File: src/rtl/dct16_pkg.sv
`default_nettype none
// ============================================================================
// Module   : dct16_pkg
// Brief    : Shared constants, writer mode type and bit-reversal helper for
//            the 16-point DCT output reorder path.
// Revision : 1.0 - initial release
// ============================================================================
package dct16_pkg;

   localparam int DCT_N          = 16;
   localparam int DCT_LOG2N      = 4;
   localparam int DCT_DATA_WIDTH = 16;

   typedef enum logic [0:0] {
      WRITE   = 1'b0,
      DISCARD = 1'b1
   } wr_mode_t;

   function automatic logic [DCT_LOG2N-1:0] bitrev4(input logic [DCT_LOG2N-1:0] v);
      logic [DCT_LOG2N-1:0] r;
      for (int i = 0; i < DCT_LOG2N; i++) begin
         r[i] = v[DCT_LOG2N-1-i];
      end
      return r;
   endfunction

endpackage
`default_nettype wire

File: src/rtl/dct16_pingpong_bank.sv
`default_nettype none
// ============================================================================
// Module   : dct16_pingpong_bank
// Brief    : Two 16-entry sample banks with per-bank full flags; one write
//            port (commit sets full) and one read port (release clears full).
// Revision : 1.0 - initial release
// ============================================================================
module dct16_pingpong_bank
   import dct16_pkg::*;
#(
   parameter int DATA_WIDTH = DCT_DATA_WIDTH
) (
   input  logic                          clk,
   input  logic                          rst_n,
   input  logic                          wr_en,
   input  logic                          wr_bank,
   input  logic [DCT_LOG2N-1:0]          wr_addr,
   input  logic signed [DATA_WIDTH-1:0]  wr_data,
   input  logic                          wr_commit,
   input  logic                          rd_bank,
   input  logic [DCT_LOG2N-1:0]          rd_addr,
   input  logic                          rd_release,
   output logic signed [DATA_WIDTH-1:0]  rd_data,
   output logic [1:0]                    full
);

   logic signed [DATA_WIDTH-1:0] r_mem [0:1][0:DCT_N-1];
   logic [1:0]                   r_full;

   // Storage is deliberately left unreset; full flags alone qualify it.
   always_ff @(posedge clk) begin
      if (wr_en) begin
         r_mem[wr_bank][wr_addr] <= wr_data;
      end
   end

   generate
      for (genvar gi = 0; gi < 2; gi++) begin : g_full
         always_ff @(posedge clk or negedge rst_n) begin
            if (!rst_n) begin
               r_full[gi] <= 1'b0;
            end else if (wr_commit && (wr_bank == 1'(gi))) begin
               r_full[gi] <= 1'b1;
            end else if (rd_release && (rd_bank == 1'(gi))) begin
               r_full[gi] <= 1'b0;
            end
         end
      end
   endgenerate

   assign rd_data = r_mem[rd_bank][rd_addr];
   assign full    = r_full;

endmodule
`default_nettype wire

File: src/rtl/dct16_reorder_out.sv
`default_nettype none
// ============================================================================
// Module   : dct16_reorder_out
// Brief    : Collects 16-sample butterfly frames into a ping-pong buffer and
//            re-emits them in natural coefficient order over valid/ready.
// Revision : 1.0 - initial release
// ============================================================================
module dct16_reorder_out
   import dct16_pkg::*;
#(
   parameter int DATA_WIDTH  = DCT_DATA_WIDTH,
   parameter bit BIT_REVERSE = 1'b1
) (
   input  logic                          clk,
   input  logic                          rst_n,
   input  logic                          in_valid,
   input  logic signed [DATA_WIDTH-1:0]  in_sample,
   output logic                          out_valid,
   input  logic                          out_ready,
   output logic signed [DATA_WIDTH-1:0]  out_sample,
   output logic [DCT_LOG2N-1:0]          out_index,
   output logic                          out_last,
   output logic                          overflow
);

   localparam logic [DCT_LOG2N-1:0] c_LAST = DCT_LOG2N'(DCT_N - 1);
   localparam logic [DCT_LOG2N-1:0] c_ONE  = DCT_LOG2N'(1);

   logic [DCT_LOG2N-1:0]         r_wr_cnt;
   logic [DCT_LOG2N-1:0]         r_rd_cnt;
   logic                         r_wr_bank;
   logic                         r_rd_bank;
   wr_mode_t                     r_mode;
   logic                         r_overflow;

   wr_mode_t                     w_mode;
   logic                         w_frame_start;
   logic                         w_wr_en;
   logic                         w_commit;
   logic                         w_xfer;
   logic                         w_release;
   logic [DCT_LOG2N-1:0]         w_wr_addr;
   logic signed [DATA_WIDTH-1:0] w_rd_data;
   logic [1:0]                   w_full;

   assign w_frame_start = in_valid && (r_wr_cnt == '0);

   // Mode is decided from the registered flag only; a release at the same edge
   // is not seen, so that frame is dropped rather than racing the reader.
   always_comb begin
      w_mode = r_mode;
      if (w_frame_start) begin
         w_mode = w_full[r_wr_bank] ? DISCARD : WRITE;
      end
   end

   assign w_wr_en  = in_valid && (w_mode == WRITE);
   assign w_commit = w_wr_en && (r_wr_cnt == c_LAST);

   generate
      if (BIT_REVERSE) begin : g_bitrev
         assign w_wr_addr = bitrev4(r_wr_cnt);
      end else begin : g_natural
         assign w_wr_addr = r_wr_cnt;
      end
   endgenerate

   assign out_valid = w_full[r_rd_bank];
   assign w_xfer    = out_valid && out_ready;
   assign w_release = w_xfer && (r_rd_cnt == c_LAST);

   always_ff @(posedge clk or negedge rst_n) begin
      if (!rst_n) begin
         r_wr_cnt   <= '0;
         r_rd_cnt   <= '0;
         r_wr_bank  <= 1'b0;
         r_rd_bank  <= 1'b0;
         r_mode     <= WRITE;
         r_overflow <= 1'b0;
      end else begin
         if (in_valid) begin
            r_wr_cnt <= r_wr_cnt + c_ONE;
            r_mode   <= w_mode;
            if (w_frame_start && (w_mode == DISCARD)) begin
               r_overflow <= 1'b1;
            end
            if (w_commit) begin
               r_wr_bank <= ~r_wr_bank;
            end
         end
         if (w_xfer) begin
            r_rd_cnt <= r_rd_cnt + c_ONE;
            if (w_release) begin
               r_rd_bank <= ~r_rd_bank;
            end
         end
      end
   end

   dct16_pingpong_bank #(
      .DATA_WIDTH (DATA_WIDTH)
   ) u_bank (
      .clk        (clk),
      .rst_n      (rst_n),
      .wr_en      (w_wr_en),
      .wr_bank    (r_wr_bank),
      .wr_addr    (w_wr_addr),
      .wr_data    (in_sample),
      .wr_commit  (w_commit),
      .rd_bank    (r_rd_bank),
      .rd_addr    (r_rd_cnt),
      .rd_release (w_release),
      .rd_data    (w_rd_data),
      .full       (w_full)
   );

   assign out_sample = out_valid ? w_rd_data : '0;
   assign out_index  = r_rd_cnt;
   assign out_last   = out_valid && (r_rd_cnt == c_LAST);
   assign overflow   = r_overflow;

endmodule
`default_nettype wire

File: config.mk
export PLATFORM = asap7
export DESIGN_NAME = dct16_reorder_out
export DESIGN_NICKNAME = d
export VERILOG_FILES = /design/src/rtl/dct16_pkg.sv /design/src/rtl/dct16_pingpong_bank.sv /design/src/rtl/dct16_reorder_out.sv
export SDC_FILE = /design/constraint.sdc
export NUM_CORES = 1
export LEC_CHECK = 0
export BUFFER_PORTS_ARGS = -buffer_cell BUFx2_ASAP7_75t_R
export CORE_MARGIN = 1
export CORE_UTILIZATION = 30
export CORNER = TC
export DETAILED_ROUTE_END_ITERATION = 12
export SLEW_MARGIN = 40
export SYNTH_ARGS = -nofsm -noshare
export SYNTH_HDL_FRONTEND = slang
export SYNTH_SLANG_ARGS = --single-unit
File: constraint.sdc
# times in ps, capacitances in fF
create_clock -name clk -period 490 [get_ports clk]
set_clock_uncertainty 15 [all_clocks]
set_input_delay 98 -clock clk [delete_from_list [all_inputs] [get_ports clk]]
set_output_delay 98 -clock clk [all_outputs]
set_load 10 [all_outputs]
# ---- Word level (Yosys, flattened, before mapping)
# Memories as Yosys holds them, arrays and structs flattened.
# Cells that the tools add are included.
dict set report op_classes {
  n_addsub 2
  n_lt_le_gt_ge 5
  n_eq_ne 2
  n_mux 18
  bitwise 5
  reduce_logical 18
}
# operator n
set op_table {}
lappend op_table {{256-bit 2-to-1 mux} 1}
lappend op_table {{16-bit binary-select mux with 4-bit select} 1}
lappend op_table {{16-bit demux with 4-bit select} 1}
lappend op_table {{16-bit 2-to-1 mux} 4}
lappend op_table {{1-bit logical AND} 12}
lappend op_table {{1-bit 2-to-1 mux} 11}
lappend op_table {{5-bit >= comparator, second input constant} 2}
lappend op_table {{4-bit inverter with 5-bit output} 2}
lappend op_table {{4-bit by 1-bit adder with 4-bit output, second input constant} 2}
lappend op_table {{4-bit equality test, second input constant} 2}
lappend op_table {{2-bit AND reduction} 3}
lappend op_table {{5-bit by 1-bit < comparator with 1-bit output, second input constant} 1}
lappend op_table {{4-bit zero test} 1}
lappend op_table {{1-bit by 2-bit < comparator with 1-bit output, second input constant} 2}
lappend op_table {{2-bit nonzero test} 2}
lappend op_table {{1-bit inverter} 3}
dict set report totals {
  reg_bits 14
  mem_bits_rw 512
  in_bits 20
  out_inout_bits 23
  word_cells 59
  mem_count 1
}
# memory words width rd rd_clocked_by_memory_dff write_ports line
set mem_list {}
lappend mem_list {u_bank.r_mem 2 256 1 0 1 dct16_pingpong_bank.sv:27} ;# logic signed [DATA_WIDTH-1:0] r_mem [0:1][0:DCT_N-1];

# ---- Longest topological paths before layout
# Gate-level depths: netlist (run 1).
dict set report logic_depth {
  word_depth 9
  ltp_mapped 8
  ltp_nobuf 5
}

# ---- Hierarchy
# A second synthesis (run 1) with hierarchy kept.
dict set report unflattened {
  hier_cells 2840
  hier_area_um2 357.181
}
# mod instances cells_each area_each_um2 seq_area_each_um2
set by_module_without_submodules {}
lappend by_module_without_submodules {dct16_pingpong_bank 1 2764 345.692 150.057}
lappend by_module_without_submodules {dct16_reorder_out 1 76 11.489 4.549}

# ---- Least setup slack after synthesis (run 1)
# No wires, ideal clock.
dict set report synth_timing {
  path_kind {flip-flop to output port}
  start {reg r_rd_cnt[1] (netlist: out_index[1])}
  end {out out_sample[12]}
  arrival_time_ps 311.2
  required_ps 377.0
  setup_slack_ps 65.8
  path_stages_with_launch 7
  n_path_buf 1
  path_cell_list {DFFASRHQNx1 > INVx2 > AND2x2 > BUFx2 > OA211x2 > OR4x1 > AO32x1}
}
dict set report synth_via {
  elab_chain_len 5
}
# item line
set synth_rtl {}
lappend synth_rtl {{start, declared} dct16_reorder_out.sv:30} ;# logic [DCT_LOG2N-1:0] r_rd_cnt;
lappend synth_rtl {{start signal, assigned} dct16_reorder_out.sv:92} ;# r_rd_cnt <= r_rd_cnt + c_ONE;
lappend synth_rtl {{4-bit inverter with 5-bit output (not written as such)} dct16_pingpong_bank.sv:51} ;# assign rd_data = r_mem[rd_bank][rd_addr];
lappend synth_rtl {{16-bit binary-select mux with 4-bit select} dct16_pingpong_bank.sv:51}
lappend synth_rtl {{16-bit 2-to-1 mux (not written as such) (2 in a row)} dct16_pingpong_bank.sv:51}
lappend synth_rtl {{16-bit 2-to-1 mux} dct16_reorder_out.sv:117} ;# assign out_sample = out_valid ? w_rd_data : '0;
lappend synth_rtl {{end, declared} dct16_reorder_out.sv:20} ;# output logic signed [DATA_WIDTH-1:0] out_sample,
# Every way passes these cells. The select of a mux whose other input is x is not followed.

# ---- Worst setup path after layout (run 1)
dict set report layout_timing {
  start {reg r_rd_bank}
  end {out out_sample[10]}
}
dict set report layout_via {
  elab_chain_len 5
  word_cells_on_any_way 7
  classes_between {6 x mux; 1 x memory}
}
# item line
set layout_rtl {}
lappend layout_rtl {{start, declared} dct16_reorder_out.sv:32} ;# logic r_rd_bank;
lappend layout_rtl {{start signal, assigned} dct16_reorder_out.sv:94} ;# r_rd_bank <= ~r_rd_bank;
lappend layout_rtl {{memory 2 x 256 bit} --}
lappend layout_rtl {{16-bit binary-select mux with 4-bit select} dct16_pingpong_bank.sv:51}
lappend layout_rtl {{16-bit 2-to-1 mux (not written as such) (2 in a row)} dct16_pingpong_bank.sv:51}
lappend layout_rtl {{16-bit 2-to-1 mux *} dct16_reorder_out.sv:117}
# Every way passes the cells marked *; elsewhere a longest branch is shown, timed or not. The select of a mux whose other input is x is not followed.

==> results.cfg, run 1 <==
[synthesis]
ys_types = 35
synth_seq_area_share = 0.4320
synth-simple-area-share = 0.2096
async_reset_ff_frac = 0.02662
netlist_instances = 2778
ys_warn_count = 1
synth_compound_area_frac = 0.2699
ys_ff_latch = 526
synth_comb_area_leader = compound AO/OA/AOI/OAI gates
synth.avg_cell_area_um2 = 0.1288
yosys.area.top_type_share = 0.4172
yosysTopAreaCell = DFFHQNx1
post_synth_main_area_contributors = DFFHQNx1 42%, AO21x1 11%, NOR2x1 8.4%, NAND2x1 7.5%, OA211x2 6.3%
synth_ff_type = DFFHQNx1
syn_area_um2 = 357.9
synth_xor_area_frac = 0.003137
yosys.area_share.adder = 0

[timing]
setup_tns_ps = -885.5
max_slew_margin = 0.4345
worst_slack_ps = -61.79
setup_violations = 17
layout_min_cycle_time_ps = 551.8
rsz0062_at_grt = true
hold_violations = 0
drv_slew = 0
clock.fmax_mhz = 1812
fin_crit_sh = 1.126
tightest_slew_ps = 181.0

[outcome]
violations = negative setup slack
outcome = finished with violations

[min_path]
hp-class = input pin to flop

[cells_and_area]
fin_nets = 2751
final_cells = 3073
antenna-diode-count = 0
drive_gt1_frac = 0.2635
area_delta_synth_final_pct = 7.618
postLayoutCoreUtil = 0.3255

[worst_setup_path]
worstPathMaxFanout = 24
worstSetupStartpointType = flop
slowest_stage = DFFASRHQNx1
cpPeakStageDelay_ps = 64
path_class = flop to output pin
arrival_ps = 439
crit_chain = BUFx6f -> BUFx6f -> BUFx3 -> BUFx12f -> NAND2x1 -> OA211x2 -> OR4x1 -> AO32x1 -> BUFx6f
required_ps = 377
crit_path_end_kind = output pin
cpMostUsedCell = BUFx6f

[global_routing]
grt_max_degree = 71
grtUsageTotal = 0.07291
grt_pass1_vias = 20126
grt-ovfl-total = 0
grt_pass1_wl_um = 12290

[pwr]
power_frac_seq = 0.376
vdd_ir_drop_max_uv = 5605
clkPwrFrac = 0.140
pwr-share-comb = 0.484
p_sw_frac = 0.3553
p_switching_uw = 2591
power_density_nw_per_um2 = 18940
internal-power_uw = 4703
leakage_uw = 0.3320

[die]
row_count = 127
die_h_um = 36.54
die_w_um = 36.54
fp.coreArea_um2 = 1183
dieArea_um2 = 1335
initial_core_util = 0.3025
ios = 43

[clock_network]
htree_num_levels = 1
cts_tree = done
clock_sinks = 526
clk_pin_slew_worst_paths_ps = 19
clk_path_buf_depth = 3
clk_latency_ps = 106
numCtsBuffers = 30
cts_root_buffer = BUFx8

[routing]
wl_um = 8731
wl_m3_um = 3911
route.vias.total = 24165
wl_m4_um = 777
wl_m2_um = 3855
drt-initial-drc-count = 541
postRouteAntennaNets = 0
via_per_inst = 7.864
dr.pass1.iters = 6
wire_per_inst_um = 2.841
drcViolationCount = 0

[placement]
port_buffers = 42
placed_cells = 2960
dp_hpwl_um = 5121
gp_congestion = 0.5521
dp_slack_ps = 20.50

[run]
drv_cap = 0
==> cell usage in the layout (no fill, tap or decap), types with 16 or more instances in the layout <==
cell	n
AO32x1	16
DFFHQNx1	512
BUFx3	43
BUFx6f	39
OAI21x1	37
BUFx2	33
AND2x2	69
OA221x2	32
AND3x1	41
OR4x1	35
AO21x1	468
NOR2x1	345
BUFx16f	32
BUFx12f	24
AOI22x1	16
NAND2x1	301
OA211x2	193
OA21x2	167
INVx1	208
==> sequential cells by signal, indices dropped and copies added (netlist names) <==
signal        cells
r_rd_bank         1
u_bank.r_mem    512
out_index         4
r_wr_bank         1
r_wr_cnt          4
u_bank.full       2
r_mode            1
overflow          1
==> critical path, delay by kind of cell (launching register included) <==
| kind | cells | cell delay (ps) |
|---|---|---|
| AO/OA/AOI/OAI | 2 | 79 |
| buffers and inverters | 5 | 125 |
| flip-flops | 1 | 64 |
| AND/OR/NAND/NOR | 2 | 55 |
==> metrics by stage <==
stage / hold slack (ps) / cell area [µm²] / power [µW]
floorplan: 35.44 / 358.5 / 5502
global placement: 36.93 / 357.8 / 5935
detailed placement: 37.24 / 357.8 / 5936
CTS: 7.212 / 378.1 / 7157
global route: 1.739 / 385.2 / 7507
finish: 7.055 / 385.2 / 7294
==> final cells by class <==
class / instances / area [µm²]
timing repair buffer: 166 / 24.01
tap: 318 / 9.273
clock buffer: 52 / 13.17
clock inverter: 4 / 0.3208
fill: 5299 / 798.1
tie: 14 / 0.6124
sequential: 526 / 154.6
multi-input combinational: 1781 / 173.8
inverter: 212 / 9.419
==> timing repair <==
item,4_1_cts,5_1_grt
hold buffers,3,0
gates cloned,10,16
gates resized for setup,108,43
hold endpoints to repair,14,0
pin swaps,27,47
setup buffers,12,6
setup endpoints to repair,17,17
==> synth_stat cells (9+ instances only) <==
library cell,n
DFFHQNx1,512
AO21x1,468
NOR2x1,345
NAND2x1,305
INVx1,209
OA211x2,193
BUFx2,175
OA21x2,167
AND2x2,77
BUFx3,66
AND3x1,42
OAI21x1,37
OR4x1,35
OA221x2,32
AO32x1,16
AOI22x1,16
DFFASRHQNx1,14
BUFx6f,13
OR3x1,11
AND4x1,9
==> path summary, 6_finish.rpt <==
path	startpoint	to	slack, ps	cells after the start
hold reg to reg	u_bank.r_mem[0][171]	u_bank.r_mem[0][171]	37	1
min in group asynchronous	rst_n	r_rd_bank	9	3
setup reg to reg	r_mode	u_bank.r_mem[1][141]	96	5
hold / removal	in_sample[8]	u_bank.r_mem[0][168]	7	3
setup / recovery	r_rd_bank	out_sample[10]	-62	9
max in group asynchronous	rst_n	out_index[0]	386	4
==> cell families (layout without fill, tap and decap cells) <==
logic type | Yosys count | after routing
AND/OR/NAND/NOR | 843 | 844
buffers and inverters | 471 | 434
XOR/XNOR | 7 | 7
AO/OA/AOI/OAI | 930 | 930
flip-flops | 526 | 526
other | 1 | 14
==> power by group through the flow <==
stage | clock (µW) | sequential, µW | combinational [µW]
after floorplan | 0 | 2740 | 2760
after global placement | 0 | 2790 | 3140
final | 1020 | 2740 | 3530
after CTS | 1030 | 2740 | 3390
after detailed placement | 0 | 2790 | 3150
after global routing | 1060 | 2770 | 3670
==> per-layer routing <==
metal,up-vias,part of all wire,GRT usage
M1,9170,-,-
M2,13682,0.44,0.1932
M3,1209,0.45,0.1349
M4,104,0.089,0.01758
M5,0,0.021,0.01048
M6,0,0,0
M7,-,0,0
No activity file was read; power rests on OpenSTA's default activity.
==> inputs of run 2 (changes only) <==
- CORE_UTILIZATION: 30 -> 49
- PLACE_DENSITY: not set -> 0.67
==> results.cfg, run 2 (synthesis results as in run 1) <==
[clock_network]
clk_latency_ps = 101
htree_num_levels = 1
cts_root_buffer = BUFx8
cts_tree = done
clock_sinks = 526
numCtsBuffers = 29
clk_path_buf_depth = 3
clk_pin_slew_worst_paths_ps = 21

[cells_and_area]
drive_gt1_frac = 0.2563
area_delta_synth_final_pct = 5.426
largest_reg_flops = 512
final_cell_mix = 512 x DFFHQNx1, 468 x AO21x1, 345 x NOR2x1
fin_area_um2 = 377.3
fin_nets = 2725
final_common_cell = DFFHQNx1
top_register = u_bank.r_mem
antenna-diode-count = 0
postLayoutCoreUtil = 0.5239
num-fill-cells = 3520

[placement]
place_area_um2 = 354.6
dp_slack_ps = 26.70
dp_hpwl_um = 4994
port_buffers = 42
gp_congestion = 0.5863

[die]
row_count = 99
die_w_um = 29.03
dieArea_um2 = 842.5
initial_core_util = 0.4969
fp.coreArea_um2 = 720.3
die_h_um = 29.03
ios = 43

[routing]
route.vias.total = 24437
drcViolationCount = 0
top_layer = M6
wire_per_inst_um = 2.880
postRouteAntennaNets = 0
wl_m3_um = 4046
wl_um = 8569
wl_m4_um = 944
wl_m2_um = 3383
dr.pass1.iters = 4
drt-initial-drc-count = 571
via_per_inst = 8.214

[worst_setup_path]
rrSetupSlack_ps = 49
worstPathMaxFanout = 30
r2r_cells = 5
path_class = flop to output pin
reg2reg_to = u_bank.r_mem[1][230]
cp-endpoint = out_sample[6]
crit_path_end_kind = output pin
required_ps = 377
critPathLaunch = r_rd_bank
worstSetupStartpointType = flop
arrival_ps = 435
timing.rr.start = r_wr_bank

[timing]
whs_ps = 14.82
fin_crit_sh = 1.117
drv_slew = 0
layout_min_cycle_time_ps = 547.5
worst_slack_ps = -57.50
hold_violations = 0
rsz0062_at_grt = true
tightest_slew_ps = 186.0
clock.fmax_mhz = 1826
setup_violations = 16
setup_tns_ps = -823.0
max_slew_margin = 0.4189

[pwr]
vdd_ir_drop_max_uv = 8997
leakage_uw = 0.3227
power_density_nw_per_um2 = 18990

[min_path]
hp-class = input pin to async pin

[outcome]
violations = negative setup slack
outcome = finished with violations

[global_routing]
grt_max_degree = 61
grtUsageTotal = 0.1165
grt_pass1_wl_um = 12320
grt_pass1_vias = 21115
grt-ovfl-total = 0

[run]
drv_cap = 0
-- run 2: critical path: stages (launching register included) --
cell and delay (ps):
DFFASRHQNx1 65, BUFx6f 26, INVx5 14, BUFx12f 25, OA211x2 49, OA21x2 30, OR4x1 41, AO32x1 38
BUFx6f 26
-- run 2: cell type report --
| cell class | instances | area (µm²) | share of cell area |
|---|---|---|---|
| Tie cell | 14 | 0.6124 | 0.001623 |
| Sequential cell | 526 | 154.6 | 0.4098 |
| Clock inverter | 7 | 0.6269 | 0.001662 |
| Tap cell | 248 | 7.232 | 0.01917 |
| Timing Repair Buffer | 141 | 19.52 | 0.05174 |
| Multi-Input combinational cell | 1781 | 173.8 | 0.4607 |
| Clock buffer | 46 | 11.53 | 0.03057 |
| Inverter | 212 | 9.360 | 0.02481 |
-- run 2: routing by layer --
layer	vias to the layer above	GRT usage
M1	9116	-
M2	13575	0.3016
M3	1620	0.2340
M4	124	0.01699
M5	2	0.01452
M6	0	0
M7	-	0
-- run 2: how the worst min path moves through the flow --
stage	start	endpoint	slack [ps]	depth (start not counted)
CTS	rst_n	out_index[3]	0.2	2
floorplan	u_bank.r_mem[0][165]	u_bank.r_mem[0][165]	35	1
global route	rst_n	out_index[3]	9	3
finish	rst_n	out_index[3]	15	3
global placement	u_bank.r_mem[0][166]	u_bank.r_mem[0][166]	37	1
detailed placement	u_bank.r_mem[0][166]	u_bank.r_mem[0][166]	38	1
-- run 2: timing repair --
| action | in CTS | in global routing |
|---|---|---|
| endpoints found under the setup margin | 17 | 17 |
| pin swaps | 24 | 40 |
| gates cloned | 14 | 11 |
| hold buffers | 1 | 1 |
| setup buffers | 8 | 4 |
| endpoints found under the hold margin | 14 | 14 |
| gates resized for setup | 105 | 36 |
-- run 2: power breakdown --
group | switching, µW | internal (µW)
sequential | 424 | 2330
combinational | 1710 | 1760
clock | 448 | 495
total | 2580 | 4580
-- run 2: stage by stage --
step	std cells	power, µW
after floorplan	2791	5502
after global placement	2882	5883
after detailed placement	2882	5903
after CTS	2958	7061
after global routing	2975	7358
final	2975	7166
==> inputs of run 3 (changes only) <==
- BUFFER_PORTS_ARGS: -buffer_cell BUFx2_ASAP7_75t_R -> not set
- DONT_BUFFER_PORTS: not set -> 1
- PLACE_DENSITY: 0.67 -> 0.66
==> results.cfg, run 3 (synthesis results as in run 1) <==
[outcome]
outcome = finished with violations
violations = negative setup slack

[cells_and_area]
postLayoutCoreUtil = 0.5306
area_delta_synth_final_pct = 6.779
drive_gt1_frac = 0.2679
fin_nets = 2749
final_cell_mix = 512 x DFFHQNx1, 468 x AO21x1, 345 x NOR2x1
num-fill-cells = 3555
multi_input_area_um2 = 174.2
antenna-diode-count = 0
final_common_cell = DFFHQNx1
seqCellArea_um2 = 154.6
top_register = u_bank.r_mem
largest_reg_flops = 512
final_cells = 2999

[timing]
setup_violations = 17
worst_slack_ps = -62.55
hold_violations = 0
max_slew_margin = 0.4135
clock.fmax_mhz = 1810
rsz0062_at_grt = true
layout_min_cycle_time_ps = 552.5
tightest_slew_ps = 187.7
drv_slew = 0
fin_crit_sh = 1.128

[min_path]
hp-class = input pin to flop

[global_routing]
grtUsageTotal = 0.1320
grt_pass1_wl_um = 13480
grt_pass1_vias = 21168
grt-ovfl-total = 0
grt_max_degree = 63

[die]
die_h_um = 29.03
dieArea_um2 = 842.5
fp.coreArea_um2 = 720.3
ios = 43
die_w_um = 29.03
initial_core_util = 0.4969
row_count = 99

[pwr]
p_sw_frac = 0.3601
p_switching_uw = 2621
clkPwrFrac = 0.135
power_density_nw_per_um2 = 19040
internal-power_uw = 4656
leakage_uw = 0.3305
vdd_ir_drop_max_uv = 9416
power_frac_seq = 0.379
pwr-share-comb = 0.486

[worst_setup_path]
path_class = flop to output pin
worstSetupStartpointType = flop
worstPathMaxFanout = 41
crit_path_end_kind = output pin
required_ps = 377
arrival_ps = 440

[placement]
placed_cells = 2858
dp_slack_ps = 30.91
gp_congestion = 0.5736
dp_hpwl_um = 5089
port_buffers = 0

[clock_network]
clk_pin_slew_worst_paths_ps = 22
htree_num_levels = 1
clk_path_buf_depth = 3
cts_root_buffer = BUFx8
clk_latency_ps = 104
numCtsBuffers = 29
clock_sinks = 526
cts_tree = done

[run]
drv_cap = 0

[routing]
drcViolationCount = 0
wl_m3_um = 4358
drt-initial-drc-count = 656
route.vias.total = 25008
dr.pass1.iters = 4
wl_um = 9493
postRouteAntennaNets = 0
wl_m4_um = 1371
wl_m2_um = 3580
via_per_inst = 8.339
wire_per_inst_um = 3.165
==> run 3: changes by cell type in the layout (fill, tap and decap cells not counted), moves of 4 or more <==
cell	before	now
BUFx2	32	48
BUFx12f	18	27
BUFx8	11	5
NAND2x1	298	286
AND2x4	11	4
BUFx4f	11	16
BUFx3	39	29
AND2x2	68	75
BUFx10	5	12
BUFx6f	35	39
NAND2x2	7	19
==> run 3: timing repair <==
| item | CTS | global route |
|---|---|---|
| setup endpoints to repair | 17 | 17 |
| setup buffers | 15 | 0 |
| resized for setup | 118 | 9 |
| pin swaps | 44 | 21 |
| hold buffers | 47 | 0 |
| hold endpoints to repair | 388 | 0 |
| cloned | 20 | 4 |
==> run 3: layout make-up <==
class / count / share of cell area
clock buffer: 48 / 0.03216
clock inverter: 5 / 0.001869
inverter: 212 / 0.02453
multi-input combinational: 1781 / 0.4559
sequential: 526 / 0.4046
tap: 248 / 0.01892
tie: 14 / 0.001602
timing repair buffer: 165 / 0.06043
==> run 3: layer usage <==
metal,track usage,vias up,part of all wire
M7,0,-,0
M6,0,0,0.00074
M5,0.01533,6,0.018
M4,0.04657,151,0.14
M3,0.2554,1777,0.46
M2,0.3288,13910,0.38
M1,-,9164,-
==> run 3: worst max-delay path: stages, from the launching register on <==
cell and delay [ps]:
DFFASRHQNx1 59, BUFx6f 25, INVx5 24, BUFx12f 31, OA211x2 60, OAI21x1 16
AOI22x1 21, AO32x1 45, BUFx6f 27
==> run 3: metrics by stage <==
stage	setup TNS [ps]	hold WS [ps]	power, µW	area (µm²)
detailed placement	0	36.93	5955	354.3
global placement	0	36.40	5935	354.3
global route	-1021	0.1379	7455	382.2
CTS	-795.5	1.928	7225	380.8
floorplan	0	35.44	5502	358.5
finish	-882.1	4.918	7277	382.2
==> run 3: power by group through the flow <==
stage | Sequential, µW | Clock (µW) | Combinational [µW]
2_1_floorplan | 2740 | 0 | 2760
3_3_place_gp | 2790 | 0 | 3140
3_5_place_dp | 2800 | 0 | 3160
4_1_cts | 2760 | 984 | 3490
5_1_grt | 2790 | 1020 | 3650
6_report | 2760 | 985 | 3530
==> run 3: path summary, 6_finish.rpt <==
| kind | end | start | depth (start not counted) | slack [ps] |
|---|---|---|---|---|
| max | out_sample[2] | r_rd_bank | 8 | -63 |
| min | u_bank.r_mem[1][152] | in_sample[8] | 2 | 5 |
| max reg2reg | u_bank.r_mem[1][88] | r_wr_cnt[2] | 5 | 83 |
| min reg2reg | u_bank.r_mem[0][166] | u_bank.r_mem[0][166] | 1 | 37 |
| max in group asynchronous | r_rd_bank | rst_n | 3 | 417 |
| min in group asynchronous | out_index[3] | rst_n | 3 | 15 |
